The PDK used here is ASAP7 with modified .lib files: the timing, capacitance and power values were changed, while the .lef, .gds and wire RC files are unchanged. All results below are for the modified .lib, and differ from what the original PDK gives.

<file path="config.mk">
export PLATFORM = asap7
export DESIGN_NAME = exam_operand_engine
export DESIGN_NICKNAME = d
export VERILOG_FILES = /design/src/rtl/exam_operand_engine.sv
export SDC_FILE = /design/constraint.sdc
export NUM_CORES = 1
export LEC_CHECK = 0
export BC_NLDM_LIB_FILES = /design/modified/asap7sc7p5t_AO_RVT_FF_nldm_211120.lib /design/modified/asap7sc7p5t_INVBUF_RVT_FF_nldm_220122.lib /design/modified/asap7sc7p5t_OA_RVT_FF_nldm_211120.lib /design/modified/asap7sc7p5t_SIMPLE_RVT_FF_nldm_211120.lib /design/modified/asap7sc7p5t_SEQ_RVT_FF_nldm_220123.lib
export BUFFER_PORTS_ARGS = -buffer_cell BUFx4_ASAP7_75t_R
export CAP_MARGIN = 15
export CORE_MARGIN = 0.75
export CORE_UTILIZATION = 40
export CORNER = BC
export DETAILED_ROUTE_END_ITERATION = 8
export SYNTH_ARGS = -nofsm -noshare
export SYNTH_HDL_FRONTEND = slang
export SYNTH_SLANG_ARGS = --single-unit
</file>
<file path="constraint.sdc">
# times in ps, capacitances in fF
create_clock -name clk -period 670 [get_ports clk]
set_input_delay 33.5 -clock clk [delete_from_list [all_inputs] [get_ports clk]]
set_output_delay 33.5 -clock clk [all_outputs]
set_load 2 [all_outputs]
</file>
<file path="src/rtl/exam_operand_engine.sv">
`default_nettype none
// ============================================================================
// Module   : exam_operand_engine
// Purpose  : Responder side of the exam operand start/done handshake.
//            Latches four operands, computes a bit-serial popcount/parity of
//            A and C, then multiplies the low bytes of B and D by shift-add,
//            and presents the results on g/h with a registered done flag.
// Revision : 1.0 - initial release
// ============================================================================
module exam_operand_engine #(
    parameter int W     = 16,
    parameter int MUL_W = 8
) (
    input  logic         clk,
    input  logic         rst,      // asynchronous, active-low
    input  logic [W-1:0] a,
    input  logic [W-1:0] b,
    input  logic [W-1:0] c,
    input  logic [W-1:0] d,
    input  logic         start,
    output logic [W-1:0] g,
    output logic [W-1:0] h,
    output logic         done
);

    typedef enum logic [2:0] {
        IDLE = 3'd0,
        LOAD = 3'd1,
        POP  = 3'd2,
        MUL  = 3'd3,
        DONE = 3'd4
    } state_t;

    // Last counter value of each serial phase.
    localparam logic [3:0] C_POP_LAST = 4'(W - 1);
    localparam logic [3:0] C_MUL_LAST = 4'(MUL_W - 1);

    state_t           state_q, state_d;
    logic [W-1:0]     sa_q, sa_d;
    logic [W-1:0]     sc_q, sc_d;
    logic [MUL_W-1:0] mb_q, mb_d;
    logic [W-1:0]     md_ext_q, md_ext_d;
    logic [4:0]       pa_q, pa_d;
    logic [4:0]       pc_q, pc_d;
    logic [W-1:0]     prod_q, prod_d;
    logic [3:0]       cnt_q, cnt_d;
    logic [W-1:0]     g_q, g_d;
    logic [W-1:0]     h_q, h_d;
    logic             done_q, done_d;

    // Upper halves of b and d are architecturally ignored.
    logic unused_upper;
    assign unused_upper = ^{b[W-1:MUL_W], d[W-1:MUL_W]};

    // Next-state and datapath: one serial step per cycle in POP and MUL.
    always_comb begin
        state_d  = state_q;
        sa_d     = sa_q;
        sc_d     = sc_q;
        mb_d     = mb_q;
        md_ext_d = md_ext_q;
        pa_d     = pa_q;
        pc_d     = pc_q;
        prod_d   = prod_q;
        cnt_d    = cnt_q;
        g_d      = g_q;
        h_d      = h_q;
        done_d   = done_q;

        case (state_q)
            IDLE: begin
                done_d = 1'b0;
                if (start) begin
                    state_d = LOAD;
                end
            end
            LOAD: begin
                sa_d     = a;
                sc_d     = c;
                mb_d     = b[MUL_W-1:0];
                md_ext_d = {{(W-MUL_W){1'b0}}, d[MUL_W-1:0]};
                pa_d     = '0;
                pc_d     = '0;
                prod_d   = '0;
                cnt_d    = '0;
                state_d  = POP;
            end
            POP: begin
                pa_d  = pa_q + {4'd0, sa_q[0]};
                pc_d  = pc_q + {4'd0, sc_q[0]};
                sa_d  = sa_q >> 1;
                sc_d  = sc_q >> 1;
                if (cnt_q == C_POP_LAST) begin
                    cnt_d   = '0;
                    state_d = MUL;
                end else begin
                    cnt_d = cnt_q + 4'd1;
                end
            end
            MUL: begin
                if (mb_q[0]) begin
                    prod_d = prod_q + md_ext_q;
                end
                mb_d     = mb_q >> 1;
                md_ext_d = md_ext_q << 1;
                if (cnt_q == C_MUL_LAST) begin
                    // Results are written together with done so that done=1
                    // always qualifies stable g/h. Parity bit is 1 for even
                    // popcount of a.
                    cnt_d   = '0;
                    state_d = DONE;
                    g_d     = {~pa_q[0], {(W-11){1'b0}}, pc_q, pa_q};
                    h_d     = prod_d;
                    done_d  = 1'b1;
                end else begin
                    cnt_d = cnt_q + 4'd1;
                end
            end
            DONE: begin
                if (!start) begin
                    state_d = IDLE;
                    done_d  = 1'b0;
                end
            end
            default: begin
                state_d = IDLE;
            end
        endcase
    end

    // State and working registers; reset aborts any run in progress.
    always_ff @(posedge clk or negedge rst) begin
        if (!rst) begin
            state_q  <= IDLE;
            sa_q     <= '0;
            sc_q     <= '0;
            mb_q     <= '0;
            md_ext_q <= '0;
            pa_q     <= '0;
            pc_q     <= '0;
            prod_q   <= '0;
            cnt_q    <= '0;
            g_q      <= '0;
            h_q      <= '0;
            done_q   <= 1'b0;
        end else begin
            state_q  <= state_d;
            sa_q     <= sa_d;
            sc_q     <= sc_d;
            mb_q     <= mb_d;
            md_ext_q <= md_ext_d;
            pa_q     <= pa_d;
            pc_q     <= pc_d;
            prod_q   <= prod_d;
            cnt_q    <= cnt_d;
            g_q      <= g_d;
            h_q      <= h_d;
            done_q   <= done_d;
        end
    end

    assign g    = g_q;
    assign h    = h_q;
    assign done = done_q;

endmodule
`default_nettype wire

</file>
<file path="asap7_excerpts/config.mk">
# Some lines of asap7/config.mk
# The design's config.mk overrides what is set with ?=.
export DONT_USE_CELLS          = *x1p*_ASAP7* *xp*_ASAP7*
export DONT_USE_CELLS          += SDF* ICG*
export IO_PLACER_H             ?= M4
export IO_PLACER_V             ?= M5
export MIN_ROUTING_LAYER       ?= M2
export MIN_CLK_ROUTING_LAYER   ?= M4
export MAX_ROUTING_LAYER       ?= M7
</file>
<file path="asap7_excerpts/tech.lef">
# Some lines of asap7/lef/asap7_tech_1x_201209.lef
LAYER M1
  TYPE ROUTING ;
  DIRECTION VERTICAL ;
  PITCH 0.036 ;
  WIDTH 0.018 ;
END M1
LAYER M2
  TYPE ROUTING ;
  DIRECTION HORIZONTAL ;
  WIDTH 0.018 ;
  PITCH 0.045 0.036 ;
END M2
LAYER M3
  TYPE ROUTING ;
  DIRECTION VERTICAL ;
  PITCH 0.036 ;
  WIDTH 0.018 ;
END M3
LAYER M4
  TYPE ROUTING ;
  DIRECTION HORIZONTAL ;
  PITCH 0.048 ;
  WIDTH 0.024 ;
END M4
LAYER M5
  TYPE ROUTING ;
  DIRECTION VERTICAL ;
  PITCH 0.048 ;
  WIDTH 0.024 ;
END M5
LAYER M6
  TYPE ROUTING ;
  DIRECTION HORIZONTAL ;
  PITCH 0.064 ;
  WIDTH 0.032 ;
END M6
LAYER M7
  TYPE ROUTING ;
  DIRECTION VERTICAL ;
  PITCH 0.064 ;
  WIDTH 0.032 ;
  TYPE ROUTING ;
  DIRECTION VERTICAL ;
END M7
# Some lines of asap7/lef/asap7sc7p5t_28_R_1x_220121a.lef
SITE asap7sc7p5t
  CLASS CORE ;
  SIZE 0.054 BY 0.270 ;
END asap7sc7p5t
</file>
<file path="asap7_excerpts/setRC.tcl">
# Some lines of asap7/setRC.tcl
# kohm/um and fF/um, for estimates until the routed wires are extracted.
set_layer_rc -layer M2 -resistance 4.62311E-02 -capacitance 1.84542E-01
set_layer_rc -layer M3 -resistance 3.63251E-02 -capacitance 1.53955E-01
set_layer_rc -layer M4 -resistance 2.03083E-02 -capacitance 1.89434E-01
set_layer_rc -layer M5 -resistance 1.93005E-02 -capacitance 1.71593E-01
set_layer_rc -layer M6 -resistance 1.18619E-02 -capacitance 1.76146E-01
set_layer_rc -layer M7 -resistance 1.25311E-02 -capacitance 1.47030E-01
set_wire_rc -signal -resistance 3.23151E-02 -capacitance 1.73323E-01
set_wire_rc -clock -resistance 5.13971E-02 -capacitance 1.44549E-01
</file>
<file path="asap7_excerpts/modified/cells.lib">
/* Modified .lib (not the original ASAP7 values) */
/* Excerpt of the modified library that the flow read. Cells: for some kinds of gate, the type with
   the most total area after synthesis (run 1). It also covers part of the worst setup path after
   layout (run 1). Delay tables are given for some arcs of that path, cut to the rows and columns
   near its slews and loads. Where several tables fit an arc's edges, the slowest sets its delay;
   tables that set no delay on this path are left out. The other tables are samples, cut to their
   first index points. Units and nominal conditions, the same in each file, are given once. Other
   cells, attributes and tables are omitted. */
/* /design/modified/asap7sc7p5t_AO_RVT_FF_nldm_211120.lib (modified) */
library (asap7sc7p5t_AO_RVT_FF_nldm_211120) {
  delay_model : table_lookup;
  capacitive_load_unit (1,ff);
  leakage_power_unit : "1pW";
  time_unit : "1ps";
  voltage_unit : "1V";
  input_threshold_pct_fall : 50;
  input_threshold_pct_rise : 50;
  nom_voltage : 0.77;
  output_threshold_pct_fall : 50;
  output_threshold_pct_rise : 50;
  slew_lower_threshold_pct_fall : 10;
  slew_lower_threshold_pct_rise : 10;
  slew_upper_threshold_pct_fall : 90;
  slew_upper_threshold_pct_rise : 90;
  lu_table_template (delay_template_7x7_x1) {
    variable_1 : input_net_transition;
    variable_2 : total_output_net_capacitance;
  }
  power_lut_template (power_template_7x7_x1) {
    variable_1 : input_transition_time;
    variable_2 : total_output_net_capacitance;
  }
  cell (AO21x1_ASAP7_75t_R) {
    area : 0.08748;
    pin (Y) {
      direction : output;
      function : "(A1 * A2) + (B)";
      timing () {
        related_pin : "A2";
        timing_sense : positive_unate;
        timing_type : combinational;
        cell_rise (delay_template_7x7_x1) {
          index_1 ("40, 80");
          index_2 ("2.88, 5.76");
          values ( \
            "46.9613, 61.6152", \
            "53.8006, 68.3272" \
          );
        }
      }
    }
    pin (A1) {
      direction : input;
      capacitance : 0.582808;
      rise_capacitance : 0.582808;
      fall_capacitance : 0.574901;
    }
    pin (A2) {
      direction : input;
      capacitance : 0.596123;
      rise_capacitance : 0.596123;
      fall_capacitance : 0.595961;
    }
    pin (B) {
      direction : input;
      capacitance : 0.596395;
      rise_capacitance : 0.589209;
      fall_capacitance : 0.596395;
    }
  }
  cell (AOI21x1_ASAP7_75t_R) {
    area : 0.11664;
    leakage_power () {
      value : 109.878;
    }
    pin (Y) {
      direction : output;
      function : "(!A1 * !B) + (!A2 * !B)";
      internal_power () {
        related_pin : "B";
        when : "(!A1 * !A2)";
        rise_power (power_template_7x7_x1) {
          index_1 ("5, 10");
          index_2 ("0.36, 0.72");
          values ( \
            "0.428736, 0.435048", \
            "0.421521, 0.425023" \
          );
        }
      }
    }
    pin (A1) {
      direction : input;
      capacitance : 1.1654;
      rise_capacitance : 1.14988;
      fall_capacitance : 1.1654;
    }
    pin (A2) {
      direction : input;
      capacitance : 1.02438;
      rise_capacitance : 1.02351;
      fall_capacitance : 1.02438;
    }
    pin (B) {
      direction : input;
      capacitance : 1.16712;
      rise_capacitance : 1.16712;
      fall_capacitance : 1.16478;
    }
  }
}
/* /design/modified/asap7sc7p5t_INVBUF_RVT_FF_nldm_220122.lib (modified) */
library (asap7sc7p5t_INVBUF_RVT_FF_nldm_211120) {
  lu_table_template (delay_template_7x7_x1) {
    variable_1 : input_net_transition;
    variable_2 : total_output_net_capacitance;
  }
  cell (BUFx2_ASAP7_75t_R) {
    area : 0.0729;
    leakage_power () {
      value : 99.1556;
    }
    pin (Y) {
      direction : output;
      function : "A";
      timing () {
        related_pin : "A";
        timing_sense : positive_unate;
        timing_type : combinational;
        cell_rise (delay_template_7x7_x1) {
          index_1 ("5, 10");
          index_2 ("1.44, 2.88");
          values ( \
            "14.6296, 17.2662", \
            "16.3875, 19.0174" \
          );
        }
      }
    }
    pin (A) {
      direction : input;
      capacitance : 0.617435;
      rise_capacitance : 0.617435;
      fall_capacitance : 0.617075;
    }
  }
  cell (INVx1_ASAP7_75t_R) {
    area : 0.04374;
    leakage_power () {
      value : 53.4906;
    }
    pin (Y) {
      direction : output;
      function : "!A";
      timing () {
        related_pin : "A";
        timing_sense : negative_unate;
        timing_type : combinational;
        cell_rise (delay_template_7x7_x1) {
          index_1 ("5, 10, 20");
          index_2 ("0.72, 1.44");
          values ( \
            "6.84692, 9.45037", \
            "8.79538, 11.6673", \
            "11.5528, 15.3676" \
          );
        }
      }
    }
    pin (A) {
      direction : input;
      capacitance : 0.683716;
      rise_capacitance : 0.683678;
      fall_capacitance : 0.683716;
    }
  }
}
/* /design/modified/asap7sc7p5t_OA_RVT_FF_nldm_211120.lib (modified) */
library (asap7sc7p5t_OA_RVT_FF_nldm_211120) {
  lu_table_template (delay_template_7x7_x1) {
    variable_1 : input_net_transition;
    variable_2 : total_output_net_capacitance;
  }
  cell (OA211x2_ASAP7_75t_R) {
    area : 0.11664;
    leakage_power () {
      value : 160.41;
    }
    pin (Y) {
      direction : output;
      function : "(A1 * B * C) + (A2 * B * C)";
    }
    pin (A1) {
      direction : input;
      capacitance : 0.535754;
      rise_capacitance : 0.531273;
      fall_capacitance : 0.535754;
    }
    pin (A2) {
      direction : input;
      capacitance : 0.564715;
      rise_capacitance : 0.564366;
      fall_capacitance : 0.564715;
    }
    pin (B) {
      direction : input;
      capacitance : 0.432647;
      rise_capacitance : 0.432647;
      fall_capacitance : 0.425988;
    }
    pin (C) {
      direction : input;
      capacitance : 0.442788;
      rise_capacitance : 0.442788;
      fall_capacitance : 0.434751;
    }
  }
  cell (OA221x2_ASAP7_75t_R) {
    area : 0.23328;
    pin (Y) {
      direction : output;
      function : "(A1 * B1 * C) + (A1 * B2 * C) + (A2 * B1 * C) + (A2 * B2 * C)";
      timing () {
        related_pin : "B2";
        timing_sense : positive_unate;
        timing_type : combinational;
        when : "(A1 * !A2 * !B1 * C)";
        cell_fall (delay_template_7x7_x1) {
          index_1 ("20, 40");
          index_2 ("1.44, 2.88");
          values ( \
            "37.6757, 41.562", \
            "45.9708, 49.8975" \
          );
        }
      }
    }
    pin (A1) {
      direction : input;
      capacitance : 0.952177;
      rise_capacitance : 0.952177;
      fall_capacitance : 0.944306;
    }
    pin (A2) {
      direction : input;
      capacitance : 1.01476;
      rise_capacitance : 1.01476;
      fall_capacitance : 0.998663;
    }
    pin (B1) {
      direction : input;
      capacitance : 0.933298;
      rise_capacitance : 0.933298;
      fall_capacitance : 0.926394;
    }
    pin (B2) {
      direction : input;
      capacitance : 0.99889;
      rise_capacitance : 0.99889;
      fall_capacitance : 0.98422;
    }
    pin (C) {
      direction : input;
      capacitance : 0.975743;
      rise_capacitance : 0.974139;
      fall_capacitance : 0.975743;
    }
  }
}
/* /design/modified/asap7sc7p5t_SIMPLE_RVT_FF_nldm_211120.lib (modified) */
library (asap7sc7p5t_SIMPLE_RVT_FF_nldm_250407) {
  lu_table_template (delay_template_7x7) {
    variable_1 : input_net_transition;
    variable_2 : total_output_net_capacitance;
  }
  power_lut_template (power_template_7x7) {
    variable_1 : input_transition_time;
    variable_2 : total_output_net_capacitance;
  }
  cell (AND3x1_ASAP7_75t_R) {
    area : 0.08748;
    cell_leakage_power : 130.254;
    leakage_power () {
      value : 130.254;
    }
    pin (Y) {
      direction : output;
      function : "(A * B * C)";
      timing () {
        related_pin : "A";
        timing_sense : positive_unate;
        timing_type : combinational;
        cell_rise (delay_template_7x7) {
          index_1 ("40, 80, 160");
          index_2 ("0.72, 1.44");
          values ( \
            "38.8439, 43.238", \
            "46.9175, 51.3568", \
            "58.221, 62.9346" \
          );
        }
      }
    }
    pin (A) {
      direction : input;
      capacitance : 0.56839;
      rise_capacitance : 0.567607;
      fall_capacitance : 0.56839;
    }
    pin (B) {
      direction : input;
      capacitance : 0.532829;
      rise_capacitance : 0.532829;
      fall_capacitance : 0.52311;
    }
    pin (C) {
      direction : input;
      capacitance : 0.561513;
      rise_capacitance : 0.561513;
      fall_capacitance : 0.551126;
    }
  }
  cell (FAx1_ASAP7_75t_R) {
    area : 0.20412;
    pin (CON) {
      direction : output;
      function : "(!A * !B) + (!A * !CI) + (!B * !CI)";
      timing () {
        related_pin : "CI";
        timing_sense : negative_unate;
        timing_type : combinational;
        when : "(A * !B)";
        cell_fall (delay_template_7x7) {
          index_1 ("20, 40, 80");
          index_2 ("1.44, 2.88");
          values ( \
            "29.6094, 39.1995", \
            "37.4773, 48.7494", \
            "47.3842, 62.2397" \
          );
        }
      }
    }
    pin (SN) {
      direction : output;
      function : "(A * B * !CI) + (A * !B * CI) + (!A * B * CI) + (!A * !B * !CI)";
    }
    pin (A) {
      direction : input;
      capacitance : 1.71636;
      rise_capacitance : 1.71636;
      fall_capacitance : 1.71478;
    }
    pin (B) {
      direction : input;
      capacitance : 1.88326;
      rise_capacitance : 1.88052;
      fall_capacitance : 1.88326;
    }
    pin (CI) {
      direction : input;
      capacitance : 1.38708;
      rise_capacitance : 1.38519;
      fall_capacitance : 1.38708;
    }
  }
  cell (MAJx2_ASAP7_75t_R) {
    area : 0.13122;
    cell_leakage_power : 300.509;
    leakage_power () {
      value : 300.509;
    }
    pin (Y) {
      direction : output;
      function : "(A * B) + (A * C) + (B * C)";
    }
    pin (A) {
      direction : input;
      capacitance : 0.554475;
      rise_capacitance : 0.554475;
      fall_capacitance : 0.554218;
    }
    pin (B) {
      direction : input;
      capacitance : 1.05059;
      rise_capacitance : 1.04131;
      fall_capacitance : 1.05059;
    }
    pin (C) {
      direction : input;
      capacitance : 0.90473;
      rise_capacitance : 0.902588;
      fall_capacitance : 0.90473;
    }
  }
  cell (NAND2x1_ASAP7_75t_R) {
    area : 0.08748;
    cell_leakage_power : 94.1994;
    leakage_power () {
      value : 94.1994;
    }
    pin (Y) {
      direction : output;
      function : "(!A) + (!B)";
      timing () {
        related_pin : "A";
        timing_sense : negative_unate;
        timing_type : combinational;
        cell_rise (delay_template_7x7) {
          index_1 ("20, 40");
          index_2 ("2.88, 5.76");
          values ( \
            "36.7774, 51.8457", \
            "48.7642, 65.6404" \
          );
        }
      }
      internal_power () {
        related_pin : "B";
        rise_power (power_template_7x7) {
          index_1 ("5, 10, 20");
          index_2 ("0.72, 1.44, 2.88");
          values ( \
            "0.303021, 0.3313, 0.357174", \
            "0.276373, 0.300908, 0.329445", \
            "0.266952, 0.28163, 0.301321" \
          );
        }
      }
    }
    pin (A) {
      direction : input;
      capacitance : 1.18688;
      rise_capacitance : 1.18688;
      fall_capacitance : 1.14984;
    }
    pin (B) {
      direction : input;
      capacitance : 1.1886;
      rise_capacitance : 1.18683;
      fall_capacitance : 1.1886;
    }
  }
  cell (NOR2x1_ASAP7_75t_R) {
    area : 0.08748;
    cell_leakage_power : 59.176;
    leakage_power () {
      value : 59.176;
    }
    pin (Y) {
      direction : output;
      function : "(!A * !B)";
      timing () {
        related_pin : "A";
        timing_sense : negative_unate;
        timing_type : combinational;
        cell_rise (delay_template_7x7) {
          index_1 ("20, 40, 80");
          index_2 ("0.72, 1.44, 2.88");
          values ( \
            "14.7226, 18.2967, 24.6416", \
            "17.9675, 22.3651, 29.9562", \
            "21.743, 27.6251, 37.2763" \
          );
        }
      }
    }
    pin (A) {
      direction : input;
      capacitance : 1.1766;
      rise_capacitance : 1.13697;
      fall_capacitance : 1.1766;
    }
    pin (B) {
      direction : input;
      capacitance : 1.19253;
      rise_capacitance : 1.19253;
      fall_capacitance : 1.19041;
    }
  }
  cell (OR3x1_ASAP7_75t_R) {
    area : 0.08748;
    cell_leakage_power : 147.798;
    leakage_power () {
      value : 147.798;
    }
    pin (Y) {
      direction : output;
      function : "(A) + (B) + (C)";
    }
    pin (A) {
      direction : input;
      capacitance : 0.516419;
      rise_capacitance : 0.516419;
      fall_capacitance : 0.515449;
    }
    pin (B) {
      direction : input;
      capacitance : 0.484418;
      rise_capacitance : 0.475153;
      fall_capacitance : 0.484418;
    }
    pin (C) {
      direction : input;
      capacitance : 0.510552;
      rise_capacitance : 0.500199;
      fall_capacitance : 0.510552;
    }
  }
  cell (OR4x1_ASAP7_75t_R) {
    area : 0.10206;
    pin (Y) {
      direction : output;
      function : "(A) + (B) + (C) + (D)";
      timing () {
        related_pin : "C";
        timing_sense : positive_unate;
        timing_type : combinational;
        cell_fall (delay_template_7x7) {
          index_1 ("10, 20");
          index_2 ("0.72, 1.44, 2.88");
          values ( \
            "29.531, 32.8018, 38.1708", \
            "31.5454, 34.8121, 40.1815" \
          );
        }
      }
    }
    pin (A) {
      direction : input;
      capacitance : 0.518975;
      rise_capacitance : 0.518975;
      fall_capacitance : 0.51775;
    }
    pin (B) {
      direction : input;
      capacitance : 0.48478;
      rise_capacitance : 0.475694;
      fall_capacitance : 0.48478;
    }
    pin (C) {
      direction : input;
      capacitance : 0.483744;
      rise_capacitance : 0.473736;
      fall_capacitance : 0.483744;
    }
    pin (D) {
      direction : input;
      capacitance : 0.49805;
      rise_capacitance : 0.487169;
      fall_capacitance : 0.49805;
    }
  }
  cell (TIEHIx1_ASAP7_75t_R) {
    area : 0.04374;
    cell_leakage_power : 1.72969;
    leakage_power () {
      value : 1.72969;
    }
    pin (H) {
      direction : output;
      function : "1";
    }
  }
  cell (XNOR2x2_ASAP7_75t_R) {
    area : 0.16038;
    cell_leakage_power : 200.675;
    leakage_power () {
      value : 200.675;
    }
    pin (Y) {
      direction : output;
      function : "(A * B) + (!A * !B)";
      timing () {
        related_pin : "A";
        timing_sense : non_unate;
        timing_type : combinational;
        cell_rise (delay_template_7x7) {
          index_1 ("5, 10");
          index_2 ("1.44, 2.88");
          values ( \
            "21.3574, 23.6928", \
            "22.5474, 24.8884" \
          );
        }
      }
    }
    pin (A) {
      direction : input;
      capacitance : 0.941549;
      rise_capacitance : 0.935972;
      fall_capacitance : 0.941549;
    }
    pin (B) {
      direction : input;
      capacitance : 0.882476;
      rise_capacitance : 0.882476;
      fall_capacitance : 0.798849;
    }
  }
}
/* /design/modified/asap7sc7p5t_SEQ_RVT_FF_nldm_220123.lib (modified) */
library (asap7sc7p5t_SEQ_RVT_FF_nldm_220123) {
  lu_table_template (delay_template_7x7) {
    variable_1 : input_net_transition;
    variable_2 : total_output_net_capacitance;
  }
  power_lut_template (passive_power_template_7x1) {
    variable_1 : input_transition_time;
  }
  cell (DFFASRHQNx1_ASAP7_75t_R) {
    area : 0.37908;
    leakage_power () {
      value : 200.205;
    }
    pin (QN) {
      direction : output;
      function : "IQN";
      timing () {
        related_pin : "CLK";
        timing_sense : non_unate;
        timing_type : rising_edge;
        cell_fall (delay_template_7x7) {
          index_1 ("5, 10, 20");
          index_2 ("2.88, 5.76");
          values ( \
            "74.8106, 90.2238", \
            "77.2712, 92.6798", \
            "81.7586, 97.168" \
          );
        }
      }
    }
    pin (CLK) {
      direction : input;
      capacitance : 0.548436;
      rise_capacitance : 0.548436;
      fall_capacitance : 0.548224;
      internal_power () {
        when : "(!D * !RESETN * !SETN * !QN)";
        rise_power (passive_power_template_7x1) {
          index_1 ("5, 10, 20");
          values ( \
            "0.612135, 0.603278, 0.594699" \
          );
        }
      }
    }
    pin (D) {
      direction : input;
      capacitance : 0.679538;
      rise_capacitance : 0.679538;
      fall_capacitance : 0.676357;
    }
    pin (RESETN) {
      direction : input;
      capacitance : 0.875171;
      rise_capacitance : 0.875171;
      fall_capacitance : 0.87233;
    }
    pin (SETN) {
      direction : input;
      capacitance : 1.26926;
      rise_capacitance : 1.2667;
      fall_capacitance : 1.26926;
    }
    ff (IQN,IQNN) {
      clear : "!SETN";
      clocked_on : "CLK";
      next_state : "!D";
      preset : "!RESETN";
    }
  }
}
</file>
The following results are with the modified .lib, not the original.
# The excerpt's cells in the synthesized netlist (run 1)

Instances and area:

| library cell                  | count | total area (um2) |
|---|---|---|
| DFFASRHQNx1                   | 117   | 44.352 |
| NAND2x1                       | 79    | 6.911 |
| AOI21x1                       | 54    | 6.299 |
| OA211x2                       | 53    | 6.182 |
| BUFx2                         | 46    | 3.353 |
| AO21x1                        | 35    | 3.062 |
| INVx1                         | 70    | 3.062 |
| XNOR2x2                       | 16    | 2.566 |
| AND3x1                        | 28    | 2.449 |
| OR3x1                         | 22    | 1.925 |
| NOR2x1                        | 20    | 1.750 |
| MAJx2                         | 10    | 1.312 |
| OR4x1                         | 7     | 0.714 |
| OA221x2                       | 1     | 0.233 |
| FAx1                          | 1     | 0.204 |
| TIEHIx1                       | 1     | 0.044 |
| types not in the excerpt (30) | 155   | 18.619 |
| total                         | 715   | 103.037 |

# Slew, load and delay along the final worst setup path (run 1)

Loads are pin plus wire capacitance. Wire resistance can move a delay away from a plain table lookup.

Path kind: register to register
Launch clock arrival: 74.3 ps

Arc by arc:

| library cell | timing arc | edge in and out | wire delay to the input (ps) | slew at the input (ps) | fanout | output load (fF) | cell delay (ps) |
|---|---|---|---|---|---|---|---|
| DFFASRHQNx1  | CLK->QN    | rise->fall      | 0.0                          | 14.6                   | 5      | 4.68             | 88.8 |
| NOR2x1       | A->Y       | fall->rise      | 0.3                          | 59.9                   | 1      | 1.54             | 25.5 |
| FAx1         | CI->CON    | rise->fall      | 0.2                          | 33.1                   | 2      | 1.95             | 38.5 |
| MAJx2        | C->Y       | fall->fall      | 0.1                          | 51.5                   | 2      | 2.34             | 48.7 |
| OA221x2      | B2->Y      | fall->fall      | 0.2                          | 20.5                   | 3      | 2.06             | 39.4 |
| OR4x1        | C->Y       | fall->fall      | 0.3                          | 16.4                   | 2      | 2.30             | 37.0 |
| NAND2x1      | A->Y       | fall->rise      | 0.5                          | 21.4                   | 5      | 3.67             | 41.6 |
| AO21x1       | A2->Y      | rise->rise      | 0.2                          | 56.7                   | 4      | 4.20             | 56.3 |
| AND3x1       | A->Y       | rise->rise      | 0.4                          | 54.6                   | 1      | 0.54             | 40.7 |
| OR3x1        | B->Y       | rise->rise      | 0.0                          | 14.7                   | 1      | 0.75             | 14.8 |

Data arrival time: 508.0 ps
Data required time: 722.6 ps
Slack: 214.5 ps

The following results are with the modified .lib, not the original.
==> impl_metrics.yaml, run 1 <==
finish:
  final_nets: 961
  drive_gt1_share_pct: 32.6
  syn_to_final_growth_pct: 20.0
  design_area_sq_um: 124
  stdcell_count: 1024
  antenna_cells: 0
sta:
  setup_viol: 0
  fin_hold_ws_ps: 4.66
  fin_crit_sh_pct: 68.0
  slew-limit-headroom_pct: 20.6
  finalMaxSlewViolations: 0
  worst_pin_slew_ps: 254
  tns_ps: 0
  fmax_mhz: 2200
  rsz0062_at_grt: "no"
  timing.final.ws_setup_ps: 215
  period_minus_slack_ps: 455
  clock_skew_ps: 5.45
  hold_viol_final: 0
placed_design:
  placed_area_sq_um: 116
  place.gp.congestion: 0.537
  placed_cells: 985
  post-place-ws_ps: 219
  port-buffer-count: 78
  hpwlAfterDp_um: 1280
clock_tree:
  clock_latency_ps: 75
  cts_buffer_depth: 2
  cts.root.buffer_cell: "BUFx4"
  cts_resized: 0
  clk_pin_slew_ps: 15
  h-tree-depth: 4
  cts_num_sinks: 117
  numCtsBuffers: 17
  cts_tree: "built"
  cts_setup_buffers: 0
route:
  finalWirelength_um: 1930
  via_per_inst: 6.89
  drc: 0
  first_pass_iters: 4
  vias: 7059
  wl_per_cell_um: 1.88
  ant_nets: 0
  drtIter0Drc: 228
critical_path:
  cp.required_ps: 723
  critPathSlowestCell: "DFFASRHQNx1"
  arrival_ps: 508
  slowest_delay_ps: 89
  critical_path_class: "reg -> reg"
  worstSetupEndpointType: "register"
  critPathLaunchType: "register"
  path_max_fanout: 5
  path_cells: "NOR2x1 -> FAx1 -> MAJx2 -> OA221x2 -> OR4x1 -> NAND2x1 -> AO21x1 -> AND3x1 -> OR3x1"
synthesis:
  synth.area.top_cells: "DFFASRHQNx1, NAND2x1, AOI21x1, OA211x2, BUFx2"
  syn_avg_cell_area_sq_um: 0.144
  ys.flop_type: "DFFASRHQNx1"
  synth_most_common_cell: "DFFASRHQNx1"
  syn_inst: 715
  ys_top_cells_by_count: "DFFASRHQNx1, NAND2x1, INVx1, AOI21x1, OA211x2"
  ys_seq_elements: 117
  async_flop_share_pct: 100
  yosys_warnings: 1
  yosys.area.top_type: "DFFASRHQNx1"
  syn_area_sq_um: 103
  netlist.area_leader.share_pct: 43.0
  yosysUniqueCellTypes: 46
  yosysSeqAreaShare_pct: 43.0
floorplanning:
  die_w_um: 17.5
  die_h_um: 17.5
  start_util_pct: 40.3
  die-area_sq_um: 308
  pin_count: 100
  rows: 59
  core_sq_um: 255
global_routing:
  grt_pass1_wl_um: 3110
  grt.total_usage_pct: 7.83
  grt_max_degree: 66
  overflow: 0
  grt_pass1_vias: 6459
outcome:
  status: "finished clean"
power:
  leakagePower_nw: 90.3
  peakVddDrop_mv: 5.65
  power_density_nw_per_um2: 20900
worst_hold_path:
  hp-class: "in -> reg"
job:
  drv_cap: 0
-- flip-flops by register name, indices dropped and copies added (netlist names) --
| name | count |
|---|---|
| pa_q | 5 |
| sa_q | 16 |
| done | 1 |
| cnt_q | 4 |
| md_ext_q | 16 |
| pc_q | 5 |
| state_q | 3 |
| mb_q | 8 |
| g | 11 |
| h | 16 |
| sc_q | 16 |
| prod_q | 16 |
-- power by group --
part	switching [W]	internal (W)	total (W)
clock network	0.000152	0.000267	0.000419
logic	0.000478	0.000755	0.00123
registers	0.000135	0.000795	0.000929
-- metal layers --
layer / vias to the layer above / part of all wire, % / GRT usage, % / wire, um
M2: 3998 / 41 / 19.0 / 792
M3: 304 / 49 / 15.3 / 938
M5: 2 / 2.5 / 1.85 / 49
M7: - / 0 / 0 / 0
M1: 2689 / - / - / -
M4: 66 / 7.5 / 2.25 / 144
M6: 0 / 0 / 0 / 0
-- final timing paths --
kind	depth (start not counted)	start	slack (ps)	to
min	4	d[5]	5	md_ext_q[5]
min in group asynchronous	3	rst	9	h[2]
max	9	md_ext_q[0]	215	prod_q[14]
max in group asynchronous	3	rst	585	h[9]
max reg2reg	9	md_ext_q[0]	215	prod_q[14]
min reg2reg	1	sa_q[11]	63	sa_q[10]
-- repair_timing --
action,4_1_cts,5_1_grt
hold buffers,6,1
endpoints found under the setup margin,0,0
hold endpoints to repair,62,1
-- area by class of cell --
| cell class | instances | area (sq um) |
|---|---|---|
| timing repair buffer | 91 | 9.00 |
| fill | 1380 | 132 |
| inverter | 70 | 3.06 |
| multi-input combinational | 474 | 51.8 |
| sequential | 117 | 44.4 |
| tie | 122 | 5.34 |
| clock inverter | 14 | 2.99 |
| tap | 118 | 3.44 |
| clock buffer | 18 | 3.69 |
-- cell families after synthesis --
group / count (synthesis) / synth area share, %
AND/OR/NAND/NOR: 215 / 19.4
XOR/XNOR: 32 / 4.98
adder cells (fa/ha/maj): 12 / 1.61
buffers and inverters: 122 / 6.82
AO/OA/AOI/OAI: 215 / 24.1
flip-flops: 117 / 43.0
other: 2 / 0.0849
-- critical path: cells and delay by family, from the launching register on --
family                     cells  cell delay (ps)
AOI/OAI and AO/OA              2               96
DFF                            1               89
and+or+nand+nor                5              160
adders and majority gates      2               87
-- metrics by stage --
stage,power [W],utilization [%]
floorplan,0.00202,-
global placement,0.00217,45.6
detailed placement,0.00218,45.6
CTS,0.00259,48.4
global route,0.00266,48.4
finish,0.00258,48.4
-- cell usage in the layout, fill, tap and decap left out, types with 13 or more instances in the layout --
cell type / instances
OR3x1: 22
AO21x1: 35
XNOR2x2: 16
XOR2x2: 16
BUFx10: 16
BUFx4: 79
AOI21x1: 54
TIEHIx1: 117
OAI21x1: 13
NAND2x1: 79
NOR2x1: 19
AND3x1: 26
OA211x2: 53
INVx1: 70
DFFASRHQNx1: 117
OA21x2: 25
AND2x2: 24
OR2x2: 13
Note: power is estimated with default switching activity, not from simulation.
==> run 2, diff against run 1 <==
==> constraint.sdc (replaced) <==
# times in ps, capacitances in fF
create_clock -name clk -period 436 [get_ports clk]
set_input_delay 21.8 -clock clk [delete_from_list [all_inputs] [get_ports clk]]
set_output_delay 21.8 -clock clk [all_outputs]
set_load 2 [all_outputs]
The following results are with the modified .lib, not the original.
==> impl_metrics.yaml, run 2 (synthesis results as in run 1) <==
floorplanning:
  die-area_sq_um: 308
  rows: 59
  pin_count: 100
  start_util_pct: 40.3
  core_sq_um: 255
  die_h_um: 17.5
  die_w_um: 17.5
outcome:
  status: "finished clean"
clock_tree:
  cts_tree: "built"
  cts_num_sinks: 117
  clk_pin_slew_ps: 14
  numCtsBuffers: 17
  cts_buffer_depth: 2
  cts.root.buffer_cell: "BUFx4"
  h-tree-depth: 4
  clock_latency_ps: 73
route:
  ant_nets: 0
  drc: 0
  wl_per_cell_um: 1.82
  first_pass_iters: 4
  drtIter0Drc: 165
  vias: 7366
  finalWirelength_um: 1980
  via_per_inst: 6.78
sta:
  setup_viol: 0
  timing.final.ws_setup_ps: 14.6
  worst_pin_slew_ps: 156
  period_minus_slack_ps: 421
  fin_hold_ws_ps: 1.57
  rsz0062_at_grt: "yes"
  tns_ps: 0
  clock_skew_ps: 4.77
  fmax_mhz: 2370
  hold_viol_final: 0
  finalMaxSlewViolations: 0
  slew-limit-headroom_pct: 51.2
  fin_crit_sh_pct: 96.6
finish:
  final_cell_mix: "DFFASRHQNx1, TIEHIx1, NAND2x1, BUFx4, INVx1"
  antenna_cells: 0
  final_nets: 1024
  drive_gt1_share_pct: 37.0
  syn_to_final_growth_pct: 24.3
critical_path:
  worstSetupEndpointType: "register"
  critPathLaunchType: "register"
  ff2ff_setup_slack_ps: 15
  path_max_fanout: 3
  crit-reg2reg-capture: "prod_q[12]"
  critical_path_class: "reg -> reg"
  arrival_ps: 482
  cp.required_ps: 496
  rr_startpoint: "md_ext_q[0]"
  ff2ff_path_depth: 9
power:
  leakagePower_nw: 95.4
  peakVddDrop_mv: 10.7
  switching_power_w: 0.00117
  power_frac_seq_pct: 34.3
  intPower_w: 0.00290
  clockPowerShare_pct: 16.2
  power_density_nw_per_um2: 31800
  pwr-share-comb_pct: 49.5
  p_sw_share_pct: 28.7
  finalPower_w: 0.00407
worst_hold_path:
  worstHoldEndpoint: "sa_q[13]"
  min_from: "a[13]"
  hp-class: "in -> reg"
  hold_path_depth: 4
global_routing:
  grt_pass1_wl_um: 3190
  grt_max_degree: 72
  overflow: 0
  grt_pass1_vias: 6673
  grt.total_usage_pct: 8.03
placed_design:
  port-buffer-count: 78
  post-place-ws_ps: 9.43
  hpwlAfterDp_um: 1380
  place.gp.congestion: 0.530
job:
  drv_cap: 0
==> run 2: cell count changes in the layout (fill, tap and decap cells not counted), sizes merged <==
cell / delta
INV: +1
CKINVDC: -5
BUF: +66
==> run 2: per-layer routing <==
layer | vias up | track usage [%] | share of wire, % | wire (um)
M1 | 2814 | - | - | -
M2 | 4157 | 19.8 | 42 | 827
M3 | 332 | 15.7 | 49 | 978
M4 | 63 | 1.94 | 6.4 | 126
M5 | 0 | 2.00 | 2.4 | 48
M6 | 0 | 0 | 0 | 0
M7 | - | 0 | 0 | 0
==> run 2: power by group through the flow <==
stage	Sequential (W)	Clock [W]	Combinational, W
global route	0.00141	0.000682	0.00209
floorplan	0.00139	0	0.00171
finish	0.00140	0.000660	0.00201
global placement	0.00141	0	0.00198
detailed placement	0.00141	0	0.00199
CTS	0.00140	0.000665	0.00201
==> run 2: area by class of cell <==
class / count / area (sq um)
clock buffers: 21 / 4.36
clock inverters: 10 / 1.40
fillers: 1348 / 127
inverters: 70 / 3.08
multi-input cells: 474 / 51.8
flip-flops and latches: 117 / 44.4
well taps: 118 / 3.44
tie cells: 122 / 5.34
repair buffers: 154 / 14.4
==> run 2: through the flow <==
step / cells / instance area (sq um) / utilization (%)
6_report: 1086 / 128 / 50.1
5_1_grt: 1086 / 128 / 50.1
4_1_cts: 1079 / 128 / 49.9
3_5_place_dp: 1010 / 119 / 46.5
3_3_place_gp: 1010 / 119 / 46.5
2_1_floorplan: 835 / 108 / -
==> run 2: how the worst max path moves through the flow <==
stage          cells past startpoint         from  slack (ps)         end
2_1_floorplan                      9  md_ext_q[0]          11  prod_q[14]
3_3_place_gp                       9    prod_q[1]          13  prod_q[12]
3_5_place_dp                       9    prod_q[1]           9  prod_q[12]
4_1_cts                            9    prod_q[1]           3  prod_q[12]
5_1_grt                            9  md_ext_q[0]          -2  prod_q[12]
6_report                           9  md_ext_q[0]          15  prod_q[12]
==> run 2: timing repair <==
item,4_1_cts,5_1_grt
endpoints found under the hold margin,105,5
setup buffers,0,3
hold buffers,38,4
setup endpoints to repair,0,1
==> run 2: critical path, cell delays in order, from the launching register on <==
cell         delay, ps
DFFASRHQNx1         73
NOR2x1              22
FAx1                38
MAJx2               53
OA221x2             37
OR4x1               36
AO21x1              39
AND5x1              34
AO21x1              31
AO221x1             43
==> run 3, diff against run 2 <==
--- a/config.mk
+++ b/config.mk
@@ -8,10 +8,13 @@
 export BC_NLDM_LIB_FILES = /design/modified/asap7sc7p5t_AO_RVT_FF_nldm_211120.lib /design/modified/asap7sc7p5t_INVBUF_RVT_FF_nldm_220122.lib /design/modified/asap7sc7p5t_OA_RVT_FF_nldm_211120.lib /design/modified/asap7sc7p5t_SIMPLE_RVT_FF_nldm_211120.lib /design/modified/asap7sc7p5t_SEQ_RVT_FF_nldm_220123.lib
 export BUFFER_PORTS_ARGS = -buffer_cell BUFx4_ASAP7_75t_R
 export CAP_MARGIN = 15
+export CELL_PAD_IN_SITES_DETAIL_PLACEMENT = 1
+export CELL_PAD_IN_SITES_GLOBAL_PLACEMENT = 1
 export CORE_MARGIN = 0.75
 export CORE_UTILIZATION = 40
 export CORNER = BC
 export DETAILED_ROUTE_END_ITERATION = 8
+export PLACE_DENSITY_LB_ADDON = 0.1
 export SYNTH_ARGS = -nofsm -noshare
 export SYNTH_HDL_FRONTEND = slang
 export SYNTH_SLANG_ARGS = --single-unit
The following results are with the modified .lib, not the original.
==> impl_metrics.yaml, run 3 (synthesis results as in run 1) <==
sta:
  slew-limit-headroom_pct: 52.9
  fin_crit_sh_pct: 97.3
  fmax_mhz: 2360
  setup_viol: 0
  finalMaxSlewViolations: 0
  tns_ps: 0
  worst_pin_slew_ps: 151
  period_minus_slack_ps: 424
  hold_viol_final: 0
  clock_skew_ps: 5.11
floorplanning:
  die_h_um: 17.5
  pin_count: 100
  rows: 59
  die_w_um: 17.5
  core_sq_um: 255
  die-area_sq_um: 308
  start_util_pct: 40.3
power:
  finalPower_w: 0.00408
  leakagePower_nw: 95.6
  power_density_nw_per_um2: 31700
  peakVddDrop_mv: 7.73
route:
  wl_m3_um: 1150
  drc: 0
  finalWirelength_um: 2200
  via_per_inst: 6.91
  drtIter0Drc: 217
  first_pass_iters: 4
  wl_m2_um: 894
  vias: 7539
  dr_wl_m4_um: 113
  ant_nets: 0
  wl_per_cell_um: 2.02
clock_tree:
  cts_num_sinks: 117
  cts_buffer_depth: 2
  cts.root.buffer_cell: "BUFx4"
  clock_latency_ps: 75
  h-tree-depth: 4
  clk_pin_slew_ps: 17
  numCtsBuffers: 17
  cts_tree: "built"
critical_path:
  critical_path_class: "reg -> reg"
  worstSetupEndpointType: "register"
  arrival_ps: 487
  endpoint: "prod_q[12]"
  cp_num_cells: 9
  timing.critical_path.buf_inv: 1
  crit_path_start: "prod_q[1]"
  path_max_fanout: 3
  path_cells: "INVx2 -> FAx1 -> MAJx2 -> OA221x2 -> OR4x1 -> AO21x1 -> AND5x1 -> AO21x1 -> AO221x1"
  slowest_delay_ps: 78
  cp.required_ps: 499
  crit-reg2reg-capture: "prod_q[12]"
  critPathSlowestCell: "DFFASRHQNx1"
  path_common_cell: "AO21x1"
  ff2ff_path_depth: 9
  rr_startpoint: "prod_q[1]"
  cp_top_family: "compound AO/OA/AOI/OAI gates"
  critPathLaunchType: "register"
  ff2ff_setup_slack_ps: 12
finish:
  antenna_cells: 0
  final_cell_mix: "DFFASRHQNx1, TIEHIx1, NAND2x1, BUFx4, INVx1"
  drive_gt1_share_pct: 37.3
  final_nets: 1028
  regArea_sq_um: 44.4
  syn_to_final_growth_pct: 24.9
  fillers: 1694
  multiInputGateArea_sq_um: 51.8
  final_util_pct: 50.4
placed_design:
  hpwlAfterDp_um: 1520
  place.gp.congestion: 0.532
  port-buffer-count: 78
global_routing:
  grt_pass1_wl_um: 3600
  grt_max_degree: 75
  grt.total_usage_pct: 9.03
  overflow: 0
  grt_pass1_vias: 7328
job:
  drv_cap: 0
worst_hold_path:
  hp-class: "in -> async"
outcome:
  status: "finished clean"
==> run 3: cell types whose count changed in the layout (fill, tap and decap cells not counted) <==
cell | before | now
BUFx2 | 41 | 46
INVx6 | 2 | 4
BUFx4f | 1 | 0
BUFx12 | 1 | 0
INVx5 | 3 | 2
BUFx3 | 29 | 31
INVx3 | 3 | 2
CKINVDCx5p33 | 2 | 4
BUFx6f | 5 | 3
==> run 3: area by class of cell <==
cell class	count	area share, %
inverters	70	2.39
clock inverters	12	1.63
multi-input cells	474	40.2
tie cells	122	4.15
repair buffers	158	11.3
well taps	118	2.67
flip-flops and latches	117	34.5
clock buffers	20	3.17
==> run 3: worst min-delay path by stage <==
stage | slack, ps | startpoint | depth (start not counted) | to
floorplan | -5 | rst | 0 | cnt_q[0]
global placement | 47 | rst | 1 | h[10]
global route | 0.8 | a[3] | 4 | sa_q[3]
CTS | 0.3 | c[1] | 4 | sc_q[1]
detailed placement | 47 | rst | 1 | h[10]
finish | 0.5 | rst | 5 | sc_q[9]
==> run 3: where the power goes <==
group	total, W	switching (W)	internal [W]
logic	0.00202	0.000795	0.00122
registers	0.00140	0.000179	0.00122
clock network	0.000657	0.000223	0.000434
==> run 3: tightest hold or removal path: stages <==
cell    delay (ps)
BUFx2           11
BUFx2           13
BUFx2           13
BUFx4           23
BUFx6f          30
==> run 3: layer usage <==
metal  part of all wire, %  global-route usage (%)
M6                       0                       0
M7                       0                       0
M3                      52                    19.0
M2                      41                    20.9
M5                     2.1                    1.89
M4                     5.1                    2.24
==> run 3: metrics by stage <==
step                setup WS [ps]  area (sq um)  std cells  hold slack [ps]
CTS                          5.19           128       1088            0.315
finish                       11.8           129       1091            0.484
detailed placement           4.24           119       1010             47.1
global route                -2.97           129       1091            0.756
global placement             12.0           119       1010             47.0
floorplan                    11.4           108        835            -5.25
==> run 3: what timing repair did <==
item                                    4_1_cts  5_1_grt
hold buffers                                 46        0
endpoints found under the hold margin       116        0
pin swaps                                     1        6
endpoints found under the setup margin        1        1
setup buffers                                 0        3
